==> src/rtl/bcd_mod_counter.sv <==
// ---------------------------------------------------------------------------
// bcd_mod_counter
//
// Registered BCD up/down modulo counter for the alarm-clock timekeeping path.
// The count runs over [MIN_VAL, MODULUS-1] in packed BCD. It wraps to the
// other end of the range when it steps past either end. Stages cascade by
// feeding one stage's tc into the next stage's en, so all stages step on the
// same edge.
//
// Parameters:
//   DIGITS   number of BCD digits; count is 4*DIGITS bits wide
//   MODULUS  one past the largest count value (MIN_VAL < MODULUS <= 10^DIGITS)
//   MIN_VAL  smallest count value and the up-count wrap target
//
// Ports:
//   clk       in   rising-edge clock
//   rst_n     in   synchronous active-low reset (count -> MIN_VAL)
//   en        in   count-enable tick, one step per high cycle
//   up        in   1 = increment, 0 = decrement
//   load      in   parallel-load request (takes priority over en)
//   load_val  in   BCD value to load, least-significant digit in [3:0]
//   count     out  current BCD value (registered)
//   tc        out  combinational terminal count, intended for the next stage's en
//   wrap      out  one-cycle pulse after a wrap takes effect (registered)
//   load_err  out  one-cycle pulse after a rejected load (registered)
// ---------------------------------------------------------------------------
module bcd_mod_counter #(
    parameter int DIGITS  = 2,
    parameter int MODULUS = 60,
    parameter int MIN_VAL = 0
) (
    input  logic                  clk,
    input  logic                  rst_n,
    input  logic                  en,
    input  logic                  up,
    input  logic                  load,
    input  logic [4*DIGITS-1:0]   load_val,
    output logic [4*DIGITS-1:0]   count,
    output logic                  tc,
    output logic                  wrap,
    output logic                  load_err
);

    localparam int W = 4 * DIGITS;

    // Integer to packed BCD. This is only evaluated at elaboration, to build
    // the terminal constants. No binary value exists in the datapath.
    function automatic logic [W-1:0] to_bcd(input int value);
        int            v;
        logic [W-1:0]  r;
        v = value;
        r = '0;
        for (int i = 0; i < DIGITS; i++) begin
            r[4*i +: 4] = 4'(v % 10);
            v           = v / 10;
        end
        return r;
    endfunction

    // Every nibble must be a decimal digit.
    function automatic logic is_bcd(input logic [W-1:0] v);
        logic ok;
        ok = 1'b1;
        for (int i = 0; i < DIGITS; i++) begin
            if (v[4*i +: 4] > 4'd9) ok = 1'b0;
        end
        return ok;
    endfunction

    // Digit-serial +1: a 9 rolls to 0 and carries into the next digit.
    function automatic logic [W-1:0] bcd_inc(input logic [W-1:0] v);
        logic [W-1:0] r;
        logic         carry;
        r     = v;
        carry = 1'b1;
        for (int i = 0; i < DIGITS; i++) begin
            if (carry) begin
                if (r[4*i +: 4] == 4'd9) begin
                    r[4*i +: 4] = 4'd0;
                end else begin
                    r[4*i +: 4] = r[4*i +: 4] + 4'd1;
                    carry       = 1'b0;
                end
            end
        end
        return r;
    endfunction

    // Digit-serial -1: a 0 rolls to 9 and borrows from the next digit.
    function automatic logic [W-1:0] bcd_dec(input logic [W-1:0] v);
        logic [W-1:0] r;
        logic         borrow;
        r      = v;
        borrow = 1'b1;
        for (int i = 0; i < DIGITS; i++) begin
            if (borrow) begin
                if (r[4*i +: 4] == 4'd0) begin
                    r[4*i +: 4] = 4'd9;
                end else begin
                    r[4*i +: 4] = r[4*i +: 4] - 4'd1;
                    borrow      = 1'b0;
                end
            end
        end
        return r;
    endfunction

    localparam logic [W-1:0] C_MIN = to_bcd(MIN_VAL);
    localparam logic [W-1:0] C_MAX = to_bcd(MODULUS - 1);

    logic [W-1:0] r_count;
    logic         r_wrap;
    logic         r_load_err;

    logic         w_at_max;
    logic         w_at_min;
    logic         w_load_ok;
    logic [W-1:0] w_inc;
    logic [W-1:0] w_dec;

    assign w_at_max = (r_count == C_MAX);
    assign w_at_min = (r_count == C_MIN);
    assign w_inc    = bcd_inc(r_count);
    assign w_dec    = bcd_dec(r_count);

    // When all nibbles are decimal digits, an unsigned compare of the packed
    // BCD word orders the same way as the decimal values. So the range check
    // can use the BCD constants directly.
    assign w_load_ok = is_bcd(load_val) && (load_val >= C_MIN) && (load_val <= C_MAX);

    assign tc = en & ~load & (up ? w_at_max : w_at_min);

    always_ff @(posedge clk) begin
        if (!rst_n) begin
            r_count    <= C_MIN;
            r_wrap     <= 1'b0;
            r_load_err <= 1'b0;
        end else if (load) begin
            r_wrap <= 1'b0;
            if (w_load_ok) begin
                r_count    <= load_val;
                r_load_err <= 1'b0;
            end else begin
                r_load_err <= 1'b1;
            end
        end else if (en) begin
            r_load_err <= 1'b0;
            if (up) begin
                r_count <= w_at_max ? C_MIN : w_inc;
                r_wrap  <= w_at_max;
            end else begin
                r_count <= w_at_min ? C_MAX : w_dec;
                r_wrap  <= w_at_min;
            end
        end else begin
            r_wrap     <= 1'b0;
            r_load_err <= 1'b0;
        end
    end

    assign count    = r_count;
    assign wrap     = r_wrap;
    assign load_err = r_load_err;

endmodule

==> config.mk <==
export PLATFORM = asap7
export DESIGN_NAME = bcd_mod_counter
export DESIGN_NICKNAME = d
export VERILOG_FILES = /design/src/rtl/bcd_mod_counter.sv
export SDC_FILE = /design/constraint.sdc
export NUM_CORES = 1
export LEC_CHECK = 0
export BUFFER_PORTS_ARGS = -buffer_cell BUFx2_ASAP7_75t_R
export CAP_MARGIN = 20
export CORE_MARGIN = 1.5
export CORE_UTILIZATION = 45
export CORNER = TC
export DETAILED_ROUTE_END_ITERATION = 12
export PLACE_DENSITY = 0.65
export SYNTH_ARGS = -nofsm -noshare
export SYNTH_HDL_FRONTEND = slang
export SYNTH_SLANG_ARGS = --single-unit
==> constraint.sdc <==
# times in ps, capacitances in fF
create_clock -name clk -period 247 [get_ports clk]
set_input_delay 12.35 -clock clk [delete_from_list [all_inputs] [get_ports clk]]
set_output_delay 12.35 -clock clk [all_outputs]
set_load 2 [all_outputs]
==> results of run 1 <==
-- stage by stage --
step                worst slack, ps  hold WS (ps)
floorplan                     14.52         44.34
global placement              9.363         53.18
detailed placement            2.138         52.89
CTS                          -12.04         5.803
global route                 -18.52         7.122
finish                       -13.89         6.269
-- final cells by class --
type | instances | area, um^2
clock buffers | 4 | 0.3353
fillers | 152 | 12.61
inverters | 14 | 0.8748
multi-input cells | 91 | 9.900
flip-flops and latches | 10 | 2.989
well taps | 40 | 1.166
repair buffers | 36 | 3.033
-- critical path, stage by stage (launching register included) --
cell	delay [ps]
DFFHQNx2	78
AND3x1	33
AND2x2	23
AND3x1	24
OA211x2	30
BUFx6f	19
-- layer usage --
layer | track usage, % | share of wire, % | routed length [um] | up-vias
M1 | - | - | - | 514
M2 | 12.04 | 39 | 131 | 672
M3 | 10.00 | 47 | 159 | 77
M4 | 0.8511 | 7.4 | 25 | 18
M5 | 2.406 | 6.0 | 20 | 0
M6 | 0 | 0 | 0 | 0
M7 | 0 | 0 | 0 | -
-- power groups by stage --
stage / Sequential, mW / Clock [mW] / Combinational (mW)
after global routing: 0.0636 / 0.0394 / 0.0909
final: 0.0633 / 0.0379 / 0.0873
after floorplan: 0.0603 / 0 / 0.0711
after CTS: 0.0634 / 0.0380 / 0.0821
after detailed placement: 0.0651 / 0 / 0.0781
after global placement: 0.0651 / 0 / 0.0779
-- cell usage after synthesis, types with 4 or more instances --
master and instances:
OA21x2 15, AO221x1 4, NOR2x1 5, AND3x1 8
NAND2x1 5, INVx1 7, DFFHQNx1 10, AND2x2 10
BUFx6f 5, OA211x2 13, AO21x1 9, INVx2 4
-- sequential cells by signal, indices dropped and copies added, names as in the netlist --
| register | count |
|---|---|
| count | 8 |
| load_err | 1 |
| wrap | 1 |
-- cell families after synthesis --
family	Yosys count	share of synthesized area, %
flops	10	19.59
compound gates	50	39.76
simple gates	39	24.58
xor+xnor	2	2.155
buf+inv	23	13.91
-- final timing paths --
kind | start | to | slack (ps) | cells past startpoint
max reg2reg | count[4]$_SDFFE_PN0P_ | count[7]$_SDFFE_PN0P_ | -0.6 | 7
min reg2reg | count[0]$_SDFFE_PN0P_ | count[0]$_SDFFE_PN0P_ | 108 | 3
max | count[4]$_SDFFE_PN0P_ | tc | -14 | 5
min | rst_n | wrap$_SDFF_PP0_ | 6 | 2
-- repair_timing --
| action | in CTS | in global routing |
|---|---|---|
| resized for setup | 7 | 4 |
| setup buffers | 4 | 3 |
| cloned | 0 | 0 |
| hold buffers | 0 | 0 |
| hold endpoints to repair | 0 | 0 |
| pin swaps | 1 | 2 |
| endpoints found under the setup margin | 1 | 2 |
==> reports/metrics.yaml, run 1 <==
start_util_pct: 48.16
p_per_area_nw_per_um2: 10300
violations: "negative setup slack"
cts-root-buf: "BUFx2"
ios: 24
die_x_um: 8.751
drv_cap: 0
irDropWorstVdd_mv: 6.809
numCtsBuffers: 3
hold_viol: 0
n_antenna_cell: 0
synth_top_flop_cell: "DFFHQNx1"
wire_per_inst_um: 1.723
ys_async_sr_fraction_pct: 0
vias: 1281
ant_nets: 0
stdcell_count: 195
ys_types: 32
crit_type: "reg2out"
grt_pass1_wl_um: 535
cts_tree: "built"
worstPathRequired_ps: 235
pwr-share-clk_pct: 20.1
fin_crit_ps: 260.9
fin_crit_sh_pct: 105.6
place_congestion: 0.4846
cp.arrival_ps: 249
path_clk_slew_ps: 23
crit_fanout: 4
internal_power_uw: 123.1
num_rows: 20
grt_pass1_vias: 1189
postLayoutCoreUtil_pct: 59.20
p_sw_uw: 65.41
mostFrequentLayoutCells: "BUFx2, OA21x2, OA211x2, AND2x2, BUFx3"
ys_ff_latch: 10
dieArea_um2: 76.58
ys_seq_area_share_pct: 19.59
die_h_um: 8.751
track_usage_pct: 5.198
worst_pin_slew_ps: 65.62
dr.pass1.iters: 3
clkLatencyLatePin_ps: 40
slew_headroom_pct: 79.49
outcome: "finished with violations"
syn_avg_cell_area_um2: 0.1200
design_area_um2: 18.30
timing.final.ws_setup_ps: -13.89
routed_via_density: 6.569
yosys-top-cells-area: "DFFHQNx1, OA21x2, OA211x2"
syn_to_final_growth_pct: 22.92
dp_hpwl_um: 265.9
layout-drive-gt1-share_pct: 66.45
coreArea_um2: 30.91
synthCells: 124
drc_errors: 0
p_sw_share_pct: 34.70
start_kind: "register"
grt_overflow: 0
grt_max_degree: 20
ys.warnings.count: 1
nets: 169
hold_class: "in2reg"
cp-end-kind: "output port"
setup_tns_ps: -14.52
fin_worst_skew_ps: 2.706
drt_wl_total_um: 336
combPwrFrac_pct: 46.3
fmax_ghz: 3.833
drt_iter0_drc: 28
cts.htree.levels: 1
clockBufferDepth: 2
clock_sinks: 10
dpl.cell_count: 184
post_dp_cell_area_um2: 17.09
power_frac_seq_pct: 33.6
synth_top_area_cell: "DFFHQNx1"
p_leak_nw: 17.33
power_uw: 188.5
yosys.area.top_type_share_pct: 19.59
finalSetupViolations: 2
drv_slew: 0
portBuffers: 23
synth_fp_nets: 137
final_common_cell: "BUFx2"
synth_area_um2: 14.89
grt_setup_unrepaired: "true"
(Power assumes the default switching activity.)
==> run 2: changes to the inputs <==
Settings changed: CORE_MARGIN 1.5 to 2.
==> run 2 against run 1 <==
The flow still finishes with violations (negative setup slack). Utilization increased by 0.85 points. Clock-buffer cell count down 1. Wire length is 6.3% higher. Worst hold slack improved by 2.6 ps. First-iteration DRC count is 14% higher. Total power decreased by 3.7%. Clock skew decreased by 0.84 ps. Non-clock buffer count grew 1. Design area up 0.48%. Die area is 24% higher. Critical endpoint unchanged. Largest cell class unchanged. Register-to-register slack improved by 4 ps. Critical path type unchanged.
==> reports/metrics.yaml, run 2 (synthesized netlist as in run 1, its figures left out) <==
outcome: "finished with violations"  # unchanged
violations: "negative setup slack"  # unchanged
slew_headroom_pct: 79.35  # was 79.49%
cts-root-buf: "BUFx2"  # unchanged
ios: 24  # unchanged
path_clk_slew_ps: 20  # was 23 ps
hold_viol: 0  # unchanged
cts_tree: "built"  # unchanged
crit_family: "flip-flops"  # was simple AND/OR/NAND/NOR gates
power_frac_seq_pct: 33.9  # was 33.6%
vias: 1301  # was 1,281
crit_buf_inv: 1  # unchanged
p_leak_nw: 17.47  # was 17.33 nW
irDropWorstVdd_mv: 5.703  # was 6.809 mV
die_x_um: 9.751  # was 8.751 um
grt_pass1_vias: 1170  # was 1,189
hold_class: "in2reg"  # unchanged
timing.final.ws_setup_ps: -10.55  # was -13.89 ps
crit_type: "reg2out"  # unchanged
cp_cell_sequence: "AND3x4, AND2x4, AND3x1, OA211x2, BUFx6f"  # was AND3x1, AND2x2, AND3x1, OA211x2, BUFx6f
cp-end-kind: "output port"  # unchanged
hold_ws_ps: 8.890  # was 6.269 ps
holdPathStages: 2  # unchanged
die_h_um: 9.751  # was 8.751 um
r2r-end: "count[5]$_SDFFE_PN0P_"  # was count[7]$_SDFFE_PN0P_
power_uw: 181.5  # was 188.5 uW
hold_end: "wrap$_SDFF_PP0_"  # unchanged
portBuffers: 23  # unchanged
start_util_pct: 48.62  # was 48.16%
internal_power_uw: 116.9  # was 123.1 uW
numCtsBuffers: 3  # unchanged
final_common_cell: "BUFx2"  # unchanged
nets: 170  # was 169
grt_max_degree: 20  # unchanged
cp.arrival_ps: 245  # was 249 ps
drt_wl_total_um: 357  # was 336 um
regToRegSetupSlack_ps: 3  # was -0.6 ps
max_stage_delay_ps: 79  # was 78 ps
post_dp_cell_area_um2: 17.23  # was 17.09 um^2
wire_per_inst_um: 1.831  # was 1.723 um
syn_to_final_growth_pct: 23.51  # was 22.92%
ant_nets: 0  # unchanged
drt_iter0_drc: 32  # was 28
worst_pin_slew_ps: 66.07  # was 65.62 ps
crit_cells: 5  # unchanged
layout-drive-gt1-share_pct: 64.52  # was 66.45%
design_area_um2: 18.39  # was 18.30 um^2
cts.htree.levels: 1  # unchanged
fin_worst_skew_ps: 1.870  # was 2.706 ps
drc_errors: 0  # unchanged
crit_fanout: 3  # was 4
p_per_area_nw_per_um2: 9873  # was 10,300 nW/um^2
n_antenna_cell: 0  # unchanged
rr_startpoint: "count[5]$_SDFFE_PN0P_"  # was count[4]$_SDFFE_PN0P_
r2r_cells: 6  # was 7
fin_crit_ps: 257.5  # was 260.9 ps
p_sw_uw: 64.64  # was 65.41 uW
mostFrequentLayoutCells: "BUFx2, OA21x2, OA211x2, BUFx3"  # was BUFx2, OA21x2, OA211x2, AND2x2, BUFx3
finalSetupViolations: 1  # was 2
p_sw_share_pct: 35.61  # was 34.70%
worstPathRequired_ps: 235  # about the same
fmax_ghz: 3.883  # was 3.833 GHz
worstHoldStart: "rst_n"  # unchanged
coreArea_um2: 30.62  # was 30.91 um^2
largest_reg_flops: 8  # unchanged
clockBufferDepth: 2  # unchanged
clock_sinks: 10  # unchanged
routed_via_density: 6.672  # was 6.569
grt_pass1_wl_um: 575  # was 535 um
drv_slew: 0  # unchanged
place_congestion: 0.4937  # was 0.4846
combPwrFrac_pct: 49.7  # was 46.3%
fin_crit_sh_pct: 104.3  # was 105.6%
pwr-share-clk_pct: 16.4  # was 20.1%
drv_cap: 0  # unchanged
num_rows: 20  # unchanged
track_usage_pct: 4.528  # was 5.198%
start_kind: "register"  # unchanged
dr.pass1.iters: 4  # was 3
grt_overflow: 0  # unchanged
dp_hpwl_um: 275.9  # was 265.9 um
critPathSlowestCell: "DFFHQNx2"  # unchanged
grt_setup_unrepaired: "true"  # unchanged
clkLatencyLatePin_ps: 40  # about the same
dieArea_um2: 95.08  # was 76.58 um^2
[run 2: cell count changes in the layout (fill, tap and decap cells not counted), moves of 2 or more]
cell	before	now
DFFHQNx2	5	3
INVx2	6	4
INVx1	5	7
DFFHQNx1	5	7
[run 2: worst max path at each step]
stage                           end  slack (ps)                  start
floorplan           wrap$_SDFF_PP0_          15  count[4]$_SDFFE_PN0P_
global placement                 tc          13  count[6]$_SDFFE_PN0P_
detailed placement               tc          14  count[6]$_SDFFE_PN0P_
CTS                              tc         -10  count[4]$_SDFFE_PN0P_
global route                     tc         -16  count[4]$_SDFFE_PN0P_
finish                           tc         -11  count[4]$_SDFFE_PN0P_
[run 2: metal layers]
metal	track usage, %	routed length (um)	vias to the layer above
M4	1.040	38	19
M5	2.570	23	0
M3	8.177	158	99
M2	10.28	136	668
M6	0	0	0
M7	0	0	-
M1	-	-	515
[run 2: per-stage QoR]
step	cells	setup TNS, ps	setup WS [ps]	utilization [%]
6_report	195	-10.55	-10.55	60.05
5_1_grt	195	-16.40	-16.40	60.05
4_1_cts	194	-10.07	-10.07	59.62
3_5_place_dp	185	0	13.53	56.29
3_3_place_gp	185	0	13.32	56.29
2_1_floorplan	124	0	14.52	-
[run 2: what timing repair did]
| action | 4_1_cts | 5_1_grt |
|---|---|---|
| endpoints found under the setup margin | 1 | 2 |
| hold buffers | 0 | 0 |
| setup buffers | 6 | 2 |
| gates resized for setup | 6 | 2 |
| hold endpoints to repair | 0 | 0 |
| pin swaps | 2 | 0 |
[run 2: worst reg2reg max path: stages (launching register included)]
cell	delay, ps
DFFHQNx1	61
BUFx3	27
BUFx4f	20
OA211x2	37
AO21x1	23
AO222x2	41
OA211x2	32
[run 2: cell type report]
| type | count | area (um^2) |
|---|---|---|
| repair buffers | 37 | 3.120 |
| fillers | 178 | 12.23 |
| inverters | 14 | 0.8456 |
| well taps | 40 | 1.166 |
| clock buffers | 3 | 0.2187 |
| multi-input cells | 91 | 10.07 |
| flip-flops and latches | 10 | 2.960 |
[run 2: power groups by stage]
stage | clock network, mW | logic, mW | registers, mW
after detailed placement | 0 | 0.0808 | 0.0636
after global routing | 0.0318 | 0.0943 | 0.0618
after global placement | 0 | 0.0806 | 0.0637
after floorplan | 0 | 0.0711 | 0.0603
after CTS | 0.0297 | 0.0892 | 0.0613
final | 0.0298 | 0.0902 | 0.0615
